$ cat config.mk
export PLATFORM = ihp-sg13g2
export DESIGN_NAME = alu_load_sequencer
export DESIGN_NICKNAME = d
export VERILOG_FILES = /design/src/rtl/alu_load_sequencer_pkg.sv /design/src/rtl/alu_load_sequencer_alu.sv /design/src/rtl/alu_load_sequencer_btn_debouncer.sv /design/src/rtl/alu_load_sequencer.sv
export SDC_FILE = /design/constraint.sdc
export NUM_CORES = 1
export LEC_CHECK = 0
export ABC_AREA = 1
export BUFFER_PORTS_ARGS = -buffer_cell sg13g2_buf_2
export CAP_MARGIN = 20
export CORE_UTILIZATION = 50
export DETAILED_ROUTE_END_ITERATION = 6
export PLACE_DENSITY_LB_ADDON = 0.12
export SETUP_SLACK_MARGIN = 0.4
export SKIP_CTS_REPAIR_TIMING = 1
export SLEW_MARGIN = 20
export SYNTH_ARGS = -nofsm -noshare
export SYNTH_HDL_FRONTEND = slang
export SYNTH_SLANG_ARGS = --single-unit
$ cat constraint.sdc
create_clock -name i_clock -period 4.74 [get_ports i_clock]
set_input_delay 0.237 -clock i_clock [delete_from_list [all_inputs] [get_ports i_clock]]
set_output_delay 0.237 -clock i_clock [all_outputs]
set_load 0.05 [all_outputs]
$ cat src/rtl/alu_load_sequencer_pkg.sv
// Shared definitions for the ALU loader: opcode encodings used by the alu
// and the 2-bit sequencer state encodings shown on the status LEDs.
package alu_load_sequencer_pkg;

  localparam logic [3:0] OP_ADD = 4'h0;
  localparam logic [3:0] OP_SUB = 4'h1;
  localparam logic [3:0] OP_AND = 4'h2;
  localparam logic [3:0] OP_OR  = 4'h3;
  localparam logic [3:0] OP_XOR = 4'h4;
  localparam logic [3:0] OP_NOR = 4'h5;
  localparam logic [3:0] OP_SRA = 4'h6;
  localparam logic [3:0] OP_SRL = 4'h7;

  localparam logic [1:0] S_WAIT_A  = 2'd0;
  localparam logic [1:0] S_WAIT_B  = 2'd1;
  localparam logic [1:0] S_WAIT_OP = 2'd2;
  localparam logic [1:0] S_DONE    = 2'd3;

endpackage

$ cat src/rtl/alu_load_sequencer_alu.sv
// Combinational alu: NB_DATA-wide result, wrapping arithmetic, no carry out.
// Shift opcodes use data_b as the shift amount.
module alu
  import alu_load_sequencer_pkg::*;
#(
  parameter int NB_DATA      = 4,
  parameter int NB_OPERATION = 4
) (
  input  logic [NB_DATA-1:0]      i_data_a,
  input  logic [NB_DATA-1:0]      i_data_b,
  input  logic [NB_OPERATION-1:0] i_op,
  output logic [NB_DATA-1:0]      o_result
);

  // opcode decode; unknown opcodes yield zero
  always_comb begin
    o_result = '0;
    case (i_op)
      NB_OPERATION'(OP_ADD): o_result = i_data_a + i_data_b;
      NB_OPERATION'(OP_SUB): o_result = i_data_a - i_data_b;
      NB_OPERATION'(OP_AND): o_result = i_data_a & i_data_b;
      NB_OPERATION'(OP_OR):  o_result = i_data_a | i_data_b;
      NB_OPERATION'(OP_XOR): o_result = i_data_a ^ i_data_b;
      NB_OPERATION'(OP_NOR): o_result = ~(i_data_a | i_data_b);
      NB_OPERATION'(OP_SRA): o_result = $signed(i_data_a) >>> i_data_b;
      NB_OPERATION'(OP_SRL): o_result = i_data_a >> i_data_b;
      default:               o_result = '0;
    endcase
  end

endmodule

$ cat src/rtl/alu_load_sequencer_btn_debouncer.sv
// Button debouncer: the stable level follows the raw level only after it has
// differed for 2**NB_DEBOUNCE cycles; emits a one-cycle pulse on a stable press.
module btn_debouncer #(
  parameter int NB_DEBOUNCE = 20
) (
  input  logic i_clock,
  input  logic i_reset,
  input  logic i_btn,
  output logic o_pulse
);

  logic [NB_DEBOUNCE-1:0] count_r;
  logic                   stable_r;
  logic                   expired_s;

  assign expired_s = &count_r;

  // count while raw differs from stable; toggle stable when the count saturates
  always_ff @(posedge i_clock) begin
    if (i_reset) begin
      count_r  <= '0;
      stable_r <= 1'b0;
      o_pulse  <= 1'b0;
    end else begin
      o_pulse <= 1'b0;
      if (i_btn != stable_r) begin
        if (expired_s) begin
          count_r  <= '0;
          stable_r <= ~stable_r;
          o_pulse  <= ~stable_r;
        end else begin
          count_r <= count_r + NB_DEBOUNCE'(1);
        end
      end else begin
        count_r <= '0;
      end
    end
  end

endmodule

$ cat src/rtl/alu_load_sequencer.sv
// Operand/opcode loader in front of the alu: debounced buttons capture A, B and
// the opcode from the shared switch bus; the alu result is registered with valid/zero.
module alu_load_sequencer
  import alu_load_sequencer_pkg::*;
#(
  parameter int NB_DATA      = 4,
  parameter int NB_OPERATION = 4,
  parameter int NB_DEBOUNCE  = 20,
  parameter int SEQUENTIAL   = 1
) (
  input  logic               i_clock,
  input  logic               i_reset,
  input  logic [NB_DATA-1:0] i_data,
  input  logic [2:0]         i_load,
  output logic [NB_DATA-1:0] o_result,
  output logic               o_valid,
  output logic               o_zero,
  output logic [1:0]         o_state
);

  logic [2:0]              pulse_s;
  logic                    load_a_s;
  logic                    load_b_s;
  logic                    load_op_s;
  logic                    wr_a_s;
  logic                    wr_b_s;
  logic                    wr_op_s;
  logic                    trigger_s;
  logic [1:0]              state_next_s;
  logic [1:0]              state_r;
  logic [NB_DATA-1:0]      data_a_r;
  logic [NB_DATA-1:0]      data_b_r;
  logic [NB_OPERATION-1:0] op_r;
  logic                    trigger_r;
  logic [NB_DATA-1:0]      alu_result_s;

  for (genvar gi = 0; gi < 3; gi++) begin : g_debounce
    btn_debouncer #(.NB_DEBOUNCE(NB_DEBOUNCE)) u_debouncer (
      .i_clock (i_clock),
      .i_reset (i_reset),
      .i_btn   (i_load[gi]),
      .o_pulse (pulse_s[gi])
    );
  end

  // A beats B beats OP when pulses coincide
  assign load_a_s  = pulse_s[0];
  assign load_b_s  = pulse_s[1] & ~pulse_s[0];
  assign load_op_s = pulse_s[2] & ~pulse_s[1] & ~pulse_s[0];

  // load enables and next state; out-of-order pulses are ignored in sequential mode
  always_comb begin
    wr_a_s       = 1'b0;
    wr_b_s       = 1'b0;
    wr_op_s      = 1'b0;
    trigger_s    = 1'b0;
    state_next_s = state_r;
    if (SEQUENTIAL != 0) begin
      case (state_r)
        S_WAIT_A, S_DONE: begin
          if (load_a_s) begin
            wr_a_s       = 1'b1;
            state_next_s = S_WAIT_B;
          end else begin
            state_next_s = state_r;
          end
        end
        S_WAIT_B: begin
          if (load_b_s) begin
            wr_b_s       = 1'b1;
            state_next_s = S_WAIT_OP;
          end else begin
            state_next_s = state_r;
          end
        end
        S_WAIT_OP: begin
          if (load_op_s) begin
            wr_op_s      = 1'b1;
            state_next_s = S_DONE;
          end else begin
            state_next_s = state_r;
          end
        end
        default: state_next_s = S_WAIT_A;
      endcase
      trigger_s = wr_op_s;
    end else begin
      wr_a_s       = load_a_s;
      wr_b_s       = load_b_s;
      wr_op_s      = load_op_s;
      state_next_s = load_op_s ? S_DONE : state_r;
      trigger_s    = load_a_s | load_b_s | load_op_s;
    end
  end

  // operand/opcode registers, state and the one-cycle result trigger
  always_ff @(posedge i_clock) begin
    if (i_reset) begin
      data_a_r  <= '0;
      data_b_r  <= '0;
      op_r      <= '0;
      state_r   <= S_WAIT_A;
      trigger_r <= 1'b0;
    end else begin
      if (wr_a_s) begin
        data_a_r <= i_data;
      end
      if (wr_b_s) begin
        data_b_r <= i_data;
      end
      if (wr_op_s) begin
        op_r <= i_data[NB_OPERATION-1:0];
      end
      state_r   <= state_next_s;
      trigger_r <= trigger_s;
    end
  end

  alu #(.NB_DATA(NB_DATA), .NB_OPERATION(NB_OPERATION)) u_alu (
    .i_data_a (data_a_r),
    .i_data_b (data_b_r),
    .i_op     (op_r),
    .o_result (alu_result_s)
  );

  // registered result; held between triggers, valid pulses once per trigger
  always_ff @(posedge i_clock) begin
    if (i_reset) begin
      o_result <= '0;
      o_valid  <= 1'b0;
      o_zero   <= 1'b1;
    end else begin
      o_valid <= trigger_r;
      if (trigger_r) begin
        o_result <= alu_result_s;
        o_zero   <= (alu_result_s == '0);
      end
    end
  end

  assign o_state = state_r;

endmodule

$ cat ihp-sg13g2_excerpts/config.mk
# Some lines of ihp-sg13g2/config.mk
# The design's config.mk overrides what is set with ?=.
export DONT_USE_CELLS += \
sg13g2_lgcp_1 \
sg13g2_sighold \
sg13g2_slgcp_1 \
sg13g2_dfrbp_2
export CORE_MARGIN ?= 17.5
export PLACE_DENSITY ?= 0.65
export MIN_ROUTING_LAYER    ?= Metal2
export MAX_ROUTING_LAYER    ?= Metal5
$ cat ihp-sg13g2_excerpts/tech.lef
# Some lines of ihp-sg13g2/lef/sg13g2_tech.lef
LAYER Metal1
  TYPE ROUTING ;
  DIRECTION HORIZONTAL ;
  PITCH 0.42 ;
  WIDTH 0.16 ;
END Metal1
LAYER Metal2
  TYPE ROUTING ;
  DIRECTION VERTICAL ;
  PITCH 0.48 ;
  WIDTH 0.20 ;
END Metal2
LAYER Metal3
  TYPE ROUTING ;
  DIRECTION HORIZONTAL ;
  PITCH 0.42 ;
  WIDTH 0.20 ;
END Metal3
LAYER Metal4
  TYPE ROUTING ;
  DIRECTION VERTICAL ;
  PITCH 0.48 ;
  WIDTH 0.20 ;
END Metal4
LAYER Metal5
  TYPE ROUTING ;
  DIRECTION HORIZONTAL ;
  PITCH 0.42 ;
  WIDTH 0.20 ;
END Metal5
# Some lines of ihp-sg13g2/lef/sg13g2_stdcell.lef
SITE CoreSite
  CLASS CORE ;
  SIZE 0.48 BY 3.78 ;
END CoreSite
$ cat ihp-sg13g2_excerpts/setRC.tcl
# Some lines of ihp-sg13g2/setRC.tcl
# kohm/um and pF/um, for estimates until the routed wires are extracted.
set_layer_rc -layer Metal2 -resistance 2.53519E-03 -capacitance 1.69121E-04
set_layer_rc -layer Metal3 -resistance 1.54329E-03 -capacitance 1.82832E-04
set_layer_rc -layer Metal4 -resistance 6.31424E-04 -capacitance 1.66454E-04
set_layer_rc -layer Metal5 -resistance 6.84051E-04 -capacitance 8.57431E-05
set_wire_rc -signal -resistance 2.07259E-03 -capacitance 1.73072E-04
set_wire_rc -clock -resistance 2.48603E-03 -capacitance 1.44812E-04
$ cat ihp-sg13g2_excerpts/cells.lib
/* Excerpt of the cell library that the flow read, with its values unchanged. It holds, for a
   selection of cell families, the type with the most instances after synthesis of the first run. It
   also covers part of the worst setup path after synthesis of the first run. Some of that path's
   arcs have their delay table, with only the index points near the path's slews and loads.
   Everything else is left out. */
/* ihp-sg13g2/lib/sg13g2_stdcell_typ_1p20V_25C.lib */
library (sg13g2_stdcell_typ_1p20V_25C) {
  delay_model : table_lookup;
  capacitive_load_unit (1,pf);
  leakage_power_unit : "1pW";
  time_unit : "1ns";
  voltage_unit : "1V";
  nom_temperature : 25;
  nom_voltage : 1.2;
  operating_conditions (sg13g2_stdcell_typ_1p20V_25C) {
    process : 1;
    temperature : 25;
    voltage : 1.2;
  }
  lu_table_template (TIMING_DELAY_7x7ds1) {
    variable_1 : input_net_transition;
    variable_2 : total_output_net_capacitance;
  }
  cell (sg13g2_buf_8) {
    area : 23.5872;
    pin (X) {
      direction : "output";
      function : "A";
      timing () {
        related_pin : "A";
        timing_sense : positive_unate;
        timing_type : combinational;
        cell_rise (TIMING_DELAY_7x7ds1) {
          index_1 ("0.0186, 0.0966");
          index_2 ("0.001, 0.1872, 0.312");
          values ( \
            "0.0558704, 0.128711, 0.172578", \
            "0.0936785, 0.167695, 0.211413" \
          );
        }
      }
    }
    pin (A) {
      direction : "input";
      capacitance : 0.00856578;
    }
  }
  cell (sg13g2_dfrbpq_1) {
    area : 48.9888;
    cell_leakage_power : 510.516;
    pin (Q) {
      direction : "output";
      function : "IQ";
      timing () {
        related_pin : "CLK";
        timing_sense : non_unate;
        timing_type : rising_edge;
        cell_rise (TIMING_DELAY_7x7ds1) {
          index_1 ("0.0186, 0.0966");
          index_2 ("0.001, 0.0234");
          values ( \
            "0.156312, 0.221556", \
            "0.193883, 0.259702" \
          );
        }
      }
    }
    pin (CLK) {
      direction : "input";
      capacitance : 0.00276968;
    }
    pin (D) {
      direction : "input";
      capacitance : 0.00141962;
    }
    pin (RESET_B) {
      direction : "input";
      capacitance : 0.00508666;
    }
    ff (IQ,IQN) {
      clear : "RESET_B'";
      clocked_on : "CLK";
      next_state : "D";
    }
  }
  cell (sg13g2_inv_1) {
    area : 5.4432;
    cell_leakage_power : 63.0032;
    pin (Y) {
      direction : "output";
      function : "!(A)";
    }
    pin (A) {
      direction : "input";
      capacitance : 0.00286745;
    }
  }
  cell (sg13g2_nand2b_2) {
    area : 14.5152;
    pin (Y) {
      direction : "output";
      function : "!(!A_N*B)";
      timing () {
        related_pin : "B";
        timing_sense : negative_unate;
        timing_type : combinational;
        cell_rise (TIMING_DELAY_7x7ds1) {
          index_1 ("0.0186, 0.0966");
          index_2 ("0.001, 0.0468");
          values ( \
            "0.0202435, 0.0865096", \
            "0.0386663, 0.129232" \
          );
        }
      }
    }
    pin (A_N) {
      direction : "input";
      capacitance : 0.00219968;
    }
    pin (B) {
      direction : "input";
      capacitance : 0.00561566;
    }
  }
  cell (sg13g2_nor2_1) {
    area : 7.2576;
    cell_leakage_power : 82.9235;
    pin (Y) {
      direction : "output";
      function : "!(A+B)";
    }
    pin (A) {
      direction : "input";
      capacitance : 0.00304068;
    }
    pin (B) {
      direction : "input";
      capacitance : 0.00291906;
    }
  }
  cell (sg13g2_nor2_2) {
    area : 10.8864;
    pin (Y) {
      direction : "output";
      function : "!(A+B)";
      timing () {
        related_pin : "B";
        timing_sense : negative_unate;
        timing_type : combinational;
        cell_fall (TIMING_DELAY_7x7ds1) {
          index_1 ("0.0186, 0.0966, 0.174");
          index_2 ("0.001, 0.0234, 0.039");
          values ( \
            "0.0197571, 0.0476104, 0.0650549", \
            "0.0386333, 0.0870498, 0.10944", \
            "0.0485818, 0.112864, 0.141504" \
          );
        }
      }
    }
    pin (A) {
      direction : "input";
      capacitance : 0.00580332;
    }
    pin (B) {
      direction : "input";
      capacitance : 0.00560432;
    }
  }
}
Use of the excerpt's cells after synthesis of the first run
instances and area
  cell              number  area (µm²)
  dfrbpq_1          87      4262.0
  nor2_1            76      551.6
  inv_1             65      353.8
  nor2_2            10      108.9
  buf_8             3       70.8
  nand2b_2          3       43.5
  other types (24)  265     2667.0
  all cells         509     8057.6

Slew, load and delay along the worst setup path after synthesis of the first run
No wires, ideal clock.

launch
  kind = reg-to-reg
  launch clock arrival = 0.0000 ns

arcs
  cell      pins    edge in and out  input transition (ns)  fanout  output load (pF)  cell delay (ns)  output arrival (ns)
  dfrbpq_1  CLK->Q  rise->rise       0.0000                 3       0.0168            0.1933           0.1933
  nand2_2   B->Y    rise->fall       0.0779                 3       0.0136            0.0818           0.2752
  nor3_2    C->Y    fall->rise       0.0582                 4       0.0135            0.1154           0.3906
  nand4_1   A->Y    rise->fall       0.1240                 4       0.0165            0.2225           0.6131
  nor3_2    C->Y    fall->rise       0.2200                 4       0.0135            0.1554           0.7684
  nand4_1   A->Y    rise->fall       0.1456                 3       0.0136            0.2052           0.9736
  nor3_2    C->Y    fall->rise       0.1944                 5       0.0161            0.1639           1.1376
  nand4_1   A->Y    rise->fall       0.1571                 3       0.0108            0.1841           1.3216
  nor3_2    C->Y    fall->rise       0.1684                 4       0.0146            0.1506           1.4723
  nand2_2   A->Y    rise->fall       0.1449                 3       0.0112            0.0864           1.5587
  nand2b_2  B->Y    fall->rise       0.0658                 1       0.0087            0.0450           1.6037
  buf_8     A->X    rise->rise       0.0389                 9       0.0413            0.0815           1.6852
  buf_16    A->X    rise->rise       0.0347                 10      0.0575            0.0750           1.7602
  nor2_2    B->Y    rise->fall       0.0289                 1       0.0014            0.0228           1.7830

end of the path
  arrival = 1.7830 ns
  required time = 4.6191 ns
  setup slack = 2.8360 ns

==> reports/results.ini, run 1 <==
[sta]
rsz0062_at_grt=false
hold_violations=0
fin_tns_setup_ps=0
finClkSkew_ps=7.527
finalCriticalPeriod_ps=2302
setup_violations=0
tightestPinTransition_ps=320.5
slew_headroom=0.8722
drv_fanout=1
finalMaxSlewViolations=0
fmax_mhz=434.4
fin_crit_sh=0.4856

[clocking]
clkLatencyLatePin_ps=330
htreeDepth=4
root_buffer=buf_4
numCtsBuffers=17
clockBufferDepth=2
cts.sinks=87
clkTransAtPathRegs_ps=30
cts_tree=done

[critical_path]
cp_data_required_time_ps=4950
reg2reg_from=g_debounce[0].u_debouncer.count_r[0]
worstSetupPathType=reg -> reg
cp_common_cell=nor3_2
start_kind=flop
crit_path_end_kind=flop
worstPathArrival_ps=2510
critPathCapture=g_debounce[0].u_debouncer.count_r[0]
crit_path_max_fanout=8
slowest_stage=nand4_1
critPathLaunch=g_debounce[0].u_debouncer.count_r[0]
rrSetupSlack_ps=2440
critPathMaxStageDelay_ps=250
worstPathCellList=nand2_2, nor3_2, nand4_1, nor3_2, nand4_1, nor3_2, nand4_1, nor3_2, nand2_2, nand2b_2, buf_1, nor2_2
reg2reg_depth=12
r2r_end=g_debounce[0].u_debouncer.count_r[0]

[routing]
drt_iter0_drc=113
wl_metal4_um=139
firstDrtPassIters=4
wl_metal3_um=4308
drc=0
avgViaCountPerCell=5.168
wl_metal2_um=6110
ant_nets=0
route.vias.total=3266
wl_per_cell_um=16.71
wl_um=10560

[floorplanning]
std_cell_rows=33
core_um2=15750
die_area_um2=26230
start_util=0.5117
die_x_um=161.9
die_h_um=161.9
io_pins=17
taps=0

[power]
p_leak_nw=446.5
irDropWorstVdd_mv=2.151
powerDensity_nw_per_um2=160.1

[placement]
placed_cell_area_um2=8689
dp_hpwl_um=8214
finalWeightedCongestion=0.4413
port-buffer-count=16

[finish]
syn_to_final_growth_pct=13.31
fillers=870
diodes=0
regArea_um2=4262
num-nets-final=634
fin_util=0.5798
fin_area_um2=9130
drive_above_1_share=0.1028
multiInputGateArea_um2=3217

[synthesis]
synth_top_area_cell=dfrbpq_1
synth_cells=509
synth_area_leaders=dfrbpq_1 53%, nor2_1 6.8%, nand2_1 4.5%
syn_area_um2=8058
avgSynthCellArea_um2=15.83
synth_top_area_frac=0.5289
ys_seq_area_frac=0.5289
ys_ff_latch=87
synth_ff_type=dfrbpq_1
ys_warn_count=1
synth_cell_types=30

[global_routing]
grt_max_degree=17
overflow=0
antenna_found_initial=0
grt_first_pass_wirelength_um=18660
gr-usage-all-layers=0.05966
grt_pass1_vias=3426

[outcome]
status=finished with violations
violations=fanout limit

[worst_hold_path]
worstHoldStart=i_reset
min_path_type=in -> reg

[flow_run]
maxCapViolations=0

[per-layer routing]
layer | vias up | track usage | part of all wire
Metal3 | 39 | 0.09173 | 0.41
Metal4 | 0 | 0 | 0.013
Metal2 | 1370 | 0.1540 | 0.58
Metal5 | - | 0 | 0
Metal1 | 1857 | - | -
[per-stage QoR]
stage               setup WS [ps]  std cells  hold slack [ps]  power (W)
floorplan                    2836        595            244.5   0.001028
global placement             2554        606            254.8   0.001029
detailed placement           2440        606            269.4   0.001030
CTS                          2442        632            90.40   0.001476
global route                 2151        632            89.78   0.001512
finish                       2438        632            101.8   0.001462
[worst min-delay path by stage]
| stage | to | slack (ps) | cells after the start |
|---|---|---|---|
| 3_3_place_gp | g_debounce[1].u_debouncer.count_r[0] | 250 | 1 |
| 4_1_cts | o_valid | 90 | 2 |
| 6_report | o_valid | 100 | 2 |
| 2_1_floorplan | g_debounce[1].u_debouncer.count_r[0] | 240 | 1 |
| 5_1_grt | o_valid | 90 | 2 |
| 3_5_place_dp | g_debounce[1].u_debouncer.count_r[0] | 270 | 1 |
[sequential cells by signal (all words and copies together), names as in the netlist]
name                             count
g_debounce.u_debouncer.count_r      60
data_a_r                             4
data_b_r                             4
o_result                             4
op_r                                 4
g_debounce.u_debouncer.o_pulse       3
g_debounce.u_debouncer.stable_r      3
o_state                              2
o_valid                              1
o_zero                               1
trigger_r                            1
[cell usage in the layout (no fill, tap or decap)]
master,count
nor4_1,3
and3_1,3
nor3_2,10
nand4_1,8
a21oi_1,26
a221oi_1,2
xnor2_1,23
nor2_1,76
nor2b_2,4
nor3_1,30
nand3_1,19
nand2_2,5
buf_4,1
nand2_1,50
nand2b_1,5
buf_2,16
dfrbpq_1,87
inv_1,74
nor2b_1,6
o21ai_1,35
nand2b_2,3
buf_1,11
buf_8,16
a21o_1,1
tiehi,87
nand3b_1,2
a22oi_1,5
and2_1,6
nor2_2,10
xor2_1,8
[final cells by class]
type,instances,share of cell area
timing repair buffer,27,0.02464
tie,87,0.06916
multi-input combinational,340,0.3523
inverter,65,0.03875
sequential,87,0.4668
clock buffer,17,0.04293
clock inverter,9,0.005366
[critical path, delay by kind of cell, from the launching register on]
| kind | cells | cell delay [ps] |
|---|---|---|
| buffers and inverters | 1 | 210 |
| DFF | 1 | 230 |
| and+or+nand+nor | 11 | 1750 |
[power breakdown]
group	total (W)	internal [W]	switching, W
Combinational	0.0000251	0.00000597	0.0000191
Sequential	0.000995	0.000994	0.00000119
Clock	0.000442	0.000260	0.000182
[Yosys cell counts, types with 4 or more instances]
master / instances
a22oi_1: 5
buf_1: 10
a21oi_1: 26
and2_1: 6
nor3_2: 10
nor2_2: 10
xnor2_1: 23
nor3_1: 30
nand4_1: 8
xor2_1: 8
nand2_1: 50
nand2b_1: 5
nand3_1: 19
nor2b_1: 6
dfrbpq_1: 87
nor2_1: 76
nor2b_2: 4
nand2_2: 5
inv_1: 65
o21ai_1: 35
[logic make-up (layout without fill, tap and decap cells)]
logic type	after synthesis	after routing	synth area share
and+or+nand+nor	240	240	0.2628
buffers and inverters	81	118	0.07093
AOI/OAI and AO/OA	69	69	0.08059
DFF	87	87	0.5289
xor gates and xnor gates	31	31	0.05584
other	1	87	0.0009007
Note: power is estimated with default switching activity, not from simulation.
==> run 2, diff against run 1 <==
Clock period 4.74 ns to 2.29 ns, I/O delays scaled along.
==> reports/results.ini, run 2 (synthesis results as in run 1) <==
[critical_path]
cp.depth=25  ; +13
crit_path_end_kind=flop
start_kind=flop
slowest_stage=dfrbpq_2
cp_data_required_time_ps=2500  ; -2450 ps
crit_family=buffers and inverters
worstPathArrival_ps=2220  ; -290 ps
reg2reg_depth=25  ; +13
crit_path_max_fanout=2  ; -6
worstSetupPathType=reg -> reg
critPathMaxStageDelay_ps=200  ; -50 ps
cp_common_cell=buf_1
cp.buffers_inverters=22  ; +21

[routing]
route.vias.total=3848  ; +18%
wl_um=13640  ; +29%
firstDrtPassIters=4  ; unchanged
wl_per_cell_um=18.01  ; +7.8%
ant_nets=0  ; unchanged
drc=0  ; unchanged
drt_iter0_drc=229  ; +100%
avgViaCountPerCell=5.083  ; -1.6%

[sta]
fmax_mhz=498.4  ; +15%
rsz0062_at_grt=true
layout_setup_ws_ps=283.8  ; -2154 ps
hold_violations=0  ; unchanged
drv_fanout=1  ; unchanged
finalMaxSlewViolations=0  ; unchanged
fin_tns_setup_ps=0  ; unchanged
slew_headroom=0.8424  ; -0.02979
finalCriticalPeriod_ps=2006  ; -295.7 ps
tightestPinTransition_ps=395.2  ; +74.70 ps
finClkSkew_ps=8.297  ; +0.7703 ps
fin_crit_sh=0.8761  ; +0.3904
setup_violations=0  ; unchanged

[power]
powerDensity_nw_per_um2=302.2  ; +89%
design_power_total_w=0.003124  ; +110%
irDropWorstVdd_mv=10.06  ; +370%
p_leak_nw=392.8  ; -12%

[floorplanning]
io_pins=17  ; unchanged
die_x_um=161.9  ; unchanged
std_cell_rows=33  ; unchanged
die_area_um2=26230  ; unchanged
start_util=0.5117  ; unchanged
taps=0  ; unchanged
die_h_um=161.9  ; unchanged
core_um2=15750  ; unchanged

[outcome]
status=finished with violations
violations=fanout limit

[finish]
layout_commonest_cell=buf_1
drive_above_1_share=0.1413  ; +0.03850
top_register=g_debounce.u_debouncer.count_r
largest_reg_flops=60  ; unchanged
num-nets-final=753  ; +19%
fillers=767  ; -12%
fin_area_um2=10340  ; +13%
syn_to_final_growth_pct=28.33
diodes=0  ; unchanged
layout_common_cells=120 x buf_1, 87 x tiehi, 81 x dfrbpq_1

[clocking]
numCtsBuffers=17  ; unchanged
root_buffer=buf_4
htreeDepth=4  ; unchanged
clockBufferDepth=2  ; unchanged
clkTransAtPathRegs_ps=40  ; about the same
cts_tree=done
clkLatencyLatePin_ps=340  ; about the same
cts.sinks=87  ; unchanged

[worst_hold_path]
hold_depth=3  ; +1
min_path_type=in -> reg

[global_routing]
grt_max_degree=17  ; unchanged
overflow=0  ; unchanged
grt_first_pass_wirelength_um=19460  ; +4.3%
grt_pass1_vias=3435  ; +0.26%
gr-usage-all-layers=0.06260  ; +0.002949
antenna_found_initial=0  ; unchanged

[placement]
dp_hpwl_um=8418  ; +2.5%
finalWeightedCongestion=0.4414  ; about the same
pre_cts_slack_ps=101.2  ; -2339 ps
port-buffer-count=16  ; unchanged
placed_cell_area_um2=8720  ; +0.36%

[flow_run]
maxCapViolations=0  ; unchanged

[run 2: changes by cell type in the layout (fill, tap and decap cells not counted), sizes merged]
cell / change
buf: +120
dlygate4sd3: +5
[run 2: worst paths after layout]
check | from | end | slack (ps)
max reg2reg | g_debounce[1].u_debouncer.count_r[1] | g_debounce[1].u_debouncer.count_r[2] | 280
min reg2reg | g_debounce[1].u_debouncer.stable_r | g_debounce[1].u_debouncer.o_pulse | 290
min | i_load[1] | g_debounce[1].u_debouncer.o_pulse | 30
max | g_debounce[1].u_debouncer.count_r[1] | g_debounce[1].u_debouncer.count_r[2] | 280
[run 2: stage by stage]
step,util,hold slack (ps),std cells
floorplan,-,214.0,595
global placement,0.5538,256.0,609
detailed placement,0.5538,274.2,609
CTS,0.5845,-41.44,641
global route,0.6566,-0.6891,757
finish,0.6566,28.74,757
[run 2: layout make-up]
type	count	area, um^2	share of cell area
flip-flops and latches	87	4273	0.4132
multi-input cells	340	3355	0.3244
repair buffers	146	1241	0.1200
tie cells	87	631.4	0.06106
clock buffers	23	435.5	0.04211
inverters	65	355.6	0.03439
clock inverters	9	48.99	0.004738
[run 2: layer usage]
| metal | wire length (um) | global-route usage | vias up | share of wire |
|---|---|---|---|---|
| Metal4 | 699 | 0.001211 | 0 | 0.051 |
| Metal1 | - | - | 2108 | - |
| Metal2 | 8068 | 0.1696 | 1630 | 0.59 |
| Metal5 | 0 | 0 | - | 0 |
| Metal3 | 4870 | 0.08920 | 110 | 0.36 |
[run 2: tightest hold or removal path, delay by kind of cell]
kind / cells / cell delay (ps)
compound gates: 1 / 110
buf+inv: 1 / 70
simple gates: 1 / 50
[run 2: power by group]
part / internal (W) / total (W) / switching (W)
Sequential: 0.00206 / 0.00206 / 0.00000252
Clock: 0.000568 / 0.000978 / 0.000410
Combinational: 0.0000345 / 0.0000862 / 0.0000517
Total: 0.00266 / 0.00312 / 0.000464
==> run 3, diff against run 2 <==
Settings changed: CORE_ASPECT_RATIO set to 1.5, SETUP_SLACK_MARGIN 0.4 to not set.
Clock period 2.29 ns to 1.9 ns, I/O delays scaled along.
==> reports/results.ini, run 3 (synthesis results as in run 1) <==
[outcome]
status=finished with violations
violations=fanout limit

[routing]
avgViaCountPerCell=5.150  ; +1.3%
drc=0  ; unchanged
wl_metal4_um=676  ; -3.3%
wl_per_cell_um=16.94  ; -6.0%
route.vias.total=3595  ; -6.6%
wl_um=11820  ; -13%
firstDrtPassIters=4  ; unchanged
ant_nets=0  ; unchanged
drt_iter0_drc=194  ; -15%
wl_metal3_um=4283  ; -12%
wl_metal2_um=6863  ; -15%

[sta]
finClkSkew_ps=7.008  ; -1.289 ps
hold_violations=0  ; unchanged
finalCriticalPeriod_ps=1878  ; -128.6 ps
drv_fanout=1  ; unchanged
rsz0062_at_grt=true
fmax_mhz=532.6  ; +6.9%
fin_tns_setup_ps=0  ; unchanged
fin_crit_sh=0.9882  ; +0.1121
setup_violations=0  ; unchanged
finalMaxSlewViolations=0  ; unchanged
tightestPinTransition_ps=337.9  ; -57.34 ps
slew_headroom=0.8652  ; +0.02287

[finish]
drive_above_1_share=0.1218  ; -0.01957
layout_common_cells=87 x tiehi, 83 x dfrbpq_1, 76 x nor2_1
diodes=0  ; unchanged
layout_commonest_cell=tiehi
syn_to_final_growth_pct=25.42
largest_reg_flops=60  ; unchanged
top_register=g_debounce.u_debouncer.count_r
fin_area_um2=10110  ; -2.3%
num-nets-final=700  ; -7.0%
final_cell_count_no_fill=698  ; -7.8%

[worst_hold_path]
worstHoldStart=i_data[1]
min_path_type=in -> reg

[floorplanning]
io_pins=17  ; unchanged
std_cell_rows=40  ; +21%
core_um2=15600  ; -0.91%
start_util=0.5164  ; +0.004700
die_area_um2=26410  ; +0.70%
taps=0  ; unchanged
die_h_um=190.5  ; +18%
die_x_um=138.7  ; -14%

[clocking]
clkTransAtPathRegs_ps=30  ; about the same
clkLatencyLatePin_ps=290  ; -50 ps
cts.sinks=87  ; unchanged
root_buffer=buf_8
clockBufferDepth=2  ; unchanged
htreeDepth=4  ; unchanged
numCtsBuffers=17  ; unchanged
cts_tree=done

[critical_path]
crit_path_end_kind=flop
worstSetupPathType=reg -> reg
cp_data_required_time_ps=2070  ; -430 ps
worstPathArrival_ps=2050  ; -170 ps
crit_path_max_fanout=3  ; +1
critPathLaunch=g_debounce[2].u_debouncer.count_r[1]
start_kind=flop
reg2reg_from=g_debounce[2].u_debouncer.count_r[1]

[global_routing]
overflow=0  ; unchanged
gr-usage-all-layers=0.06357  ; +0.0009667
grt_first_pass_wirelength_um=19500  ; +0.18%
grt_pass1_vias=3477  ; +1.2%
grt_max_degree=17  ; unchanged
antenna_found_initial=0  ; unchanged

[placement]
numPlacedInstances=624  ; +2.5%
dp_hpwl_um=8757  ; +4.0%
port-buffer-count=16  ; unchanged
placed_cell_area_um2=8872  ; +1.7%
finalWeightedCongestion=0.4810  ; +9.0%

[power]
p_leak_nw=394.9  ; +0.55%
design_power_total_w=0.004392  ; +41%
irDropWorstVdd_mv=9.455  ; -6.0%
powerDensity_nw_per_um2=434.6  ; +44%

[flow_run]
maxCapViolations=0  ; unchanged

## run 3: critical path, cell delays in order, from the launching register on
cell and delay, ps:
dfrbpq_2 190, nand2_2 70, nor3_2 120, buf_1 90, buf_1 80, buf_1 80, buf_1 70, buf_1 60
buf_1 60, buf_1 60, buf_1 70, buf_1 70, buf_1 70, buf_1 60, buf_1 60, buf_1 70
buf_1 60, buf_1 80, and2_2 120, nand2_2 50, xor2_1 100, nor2_1 60
## run 3: layout make-up
class,count,area [um^2]
clock inverters,9,48.99
flip-flops and latches,87,4269
fillers,796,5498
tie cells,87,631.4
clock buffers,17,749.3
inverters,65,355.6
repair buffers,93,811.0
multi-input cells,340,3241
## run 3: path summary, 6_finish.rpt
kind         cells after the start  slack [ps]                                    to
max                             21          20  g_debounce[2].u_debouncer.count_r[6]
min                              3          40                           data_a_r[1]
min reg2reg                      1         270  g_debounce[1].u_debouncer.count_r[0]
max reg2reg                     21          20  g_debounce[2].u_debouncer.count_r[6]
## run 3: power breakdown
group	switching [W]	internal, W
clock	0.000552	0.00127
combinational	0.0000522	0.0000279
sequential	0.00000282	0.00248
## run 3: metrics by stage
step	hold WS (ps)	setup WS [ps]	utilization
after global routing	26.99	-145.1	0.6477
final	35.08	22.39	0.6477
after floorplan	194.5	16.40	-
after global placement	259.5	119.2	0.5686
after CTS	-18.53	8.389	0.6198
after detailed placement	266.5	37.56	0.5686
## run 3: per-layer routing
| metal | GRT usage | vias to the layer above | share of wire |
|---|---|---|---|
| Metal5 | 0 | - | 0 |
| Metal4 | 0.001945 | 0 | 0.057 |
| Metal1 | - | 2003 | - |
| Metal2 | 0.1770 | 1486 | 0.58 |
| Metal3 | 0.08724 | 106 | 0.36 |
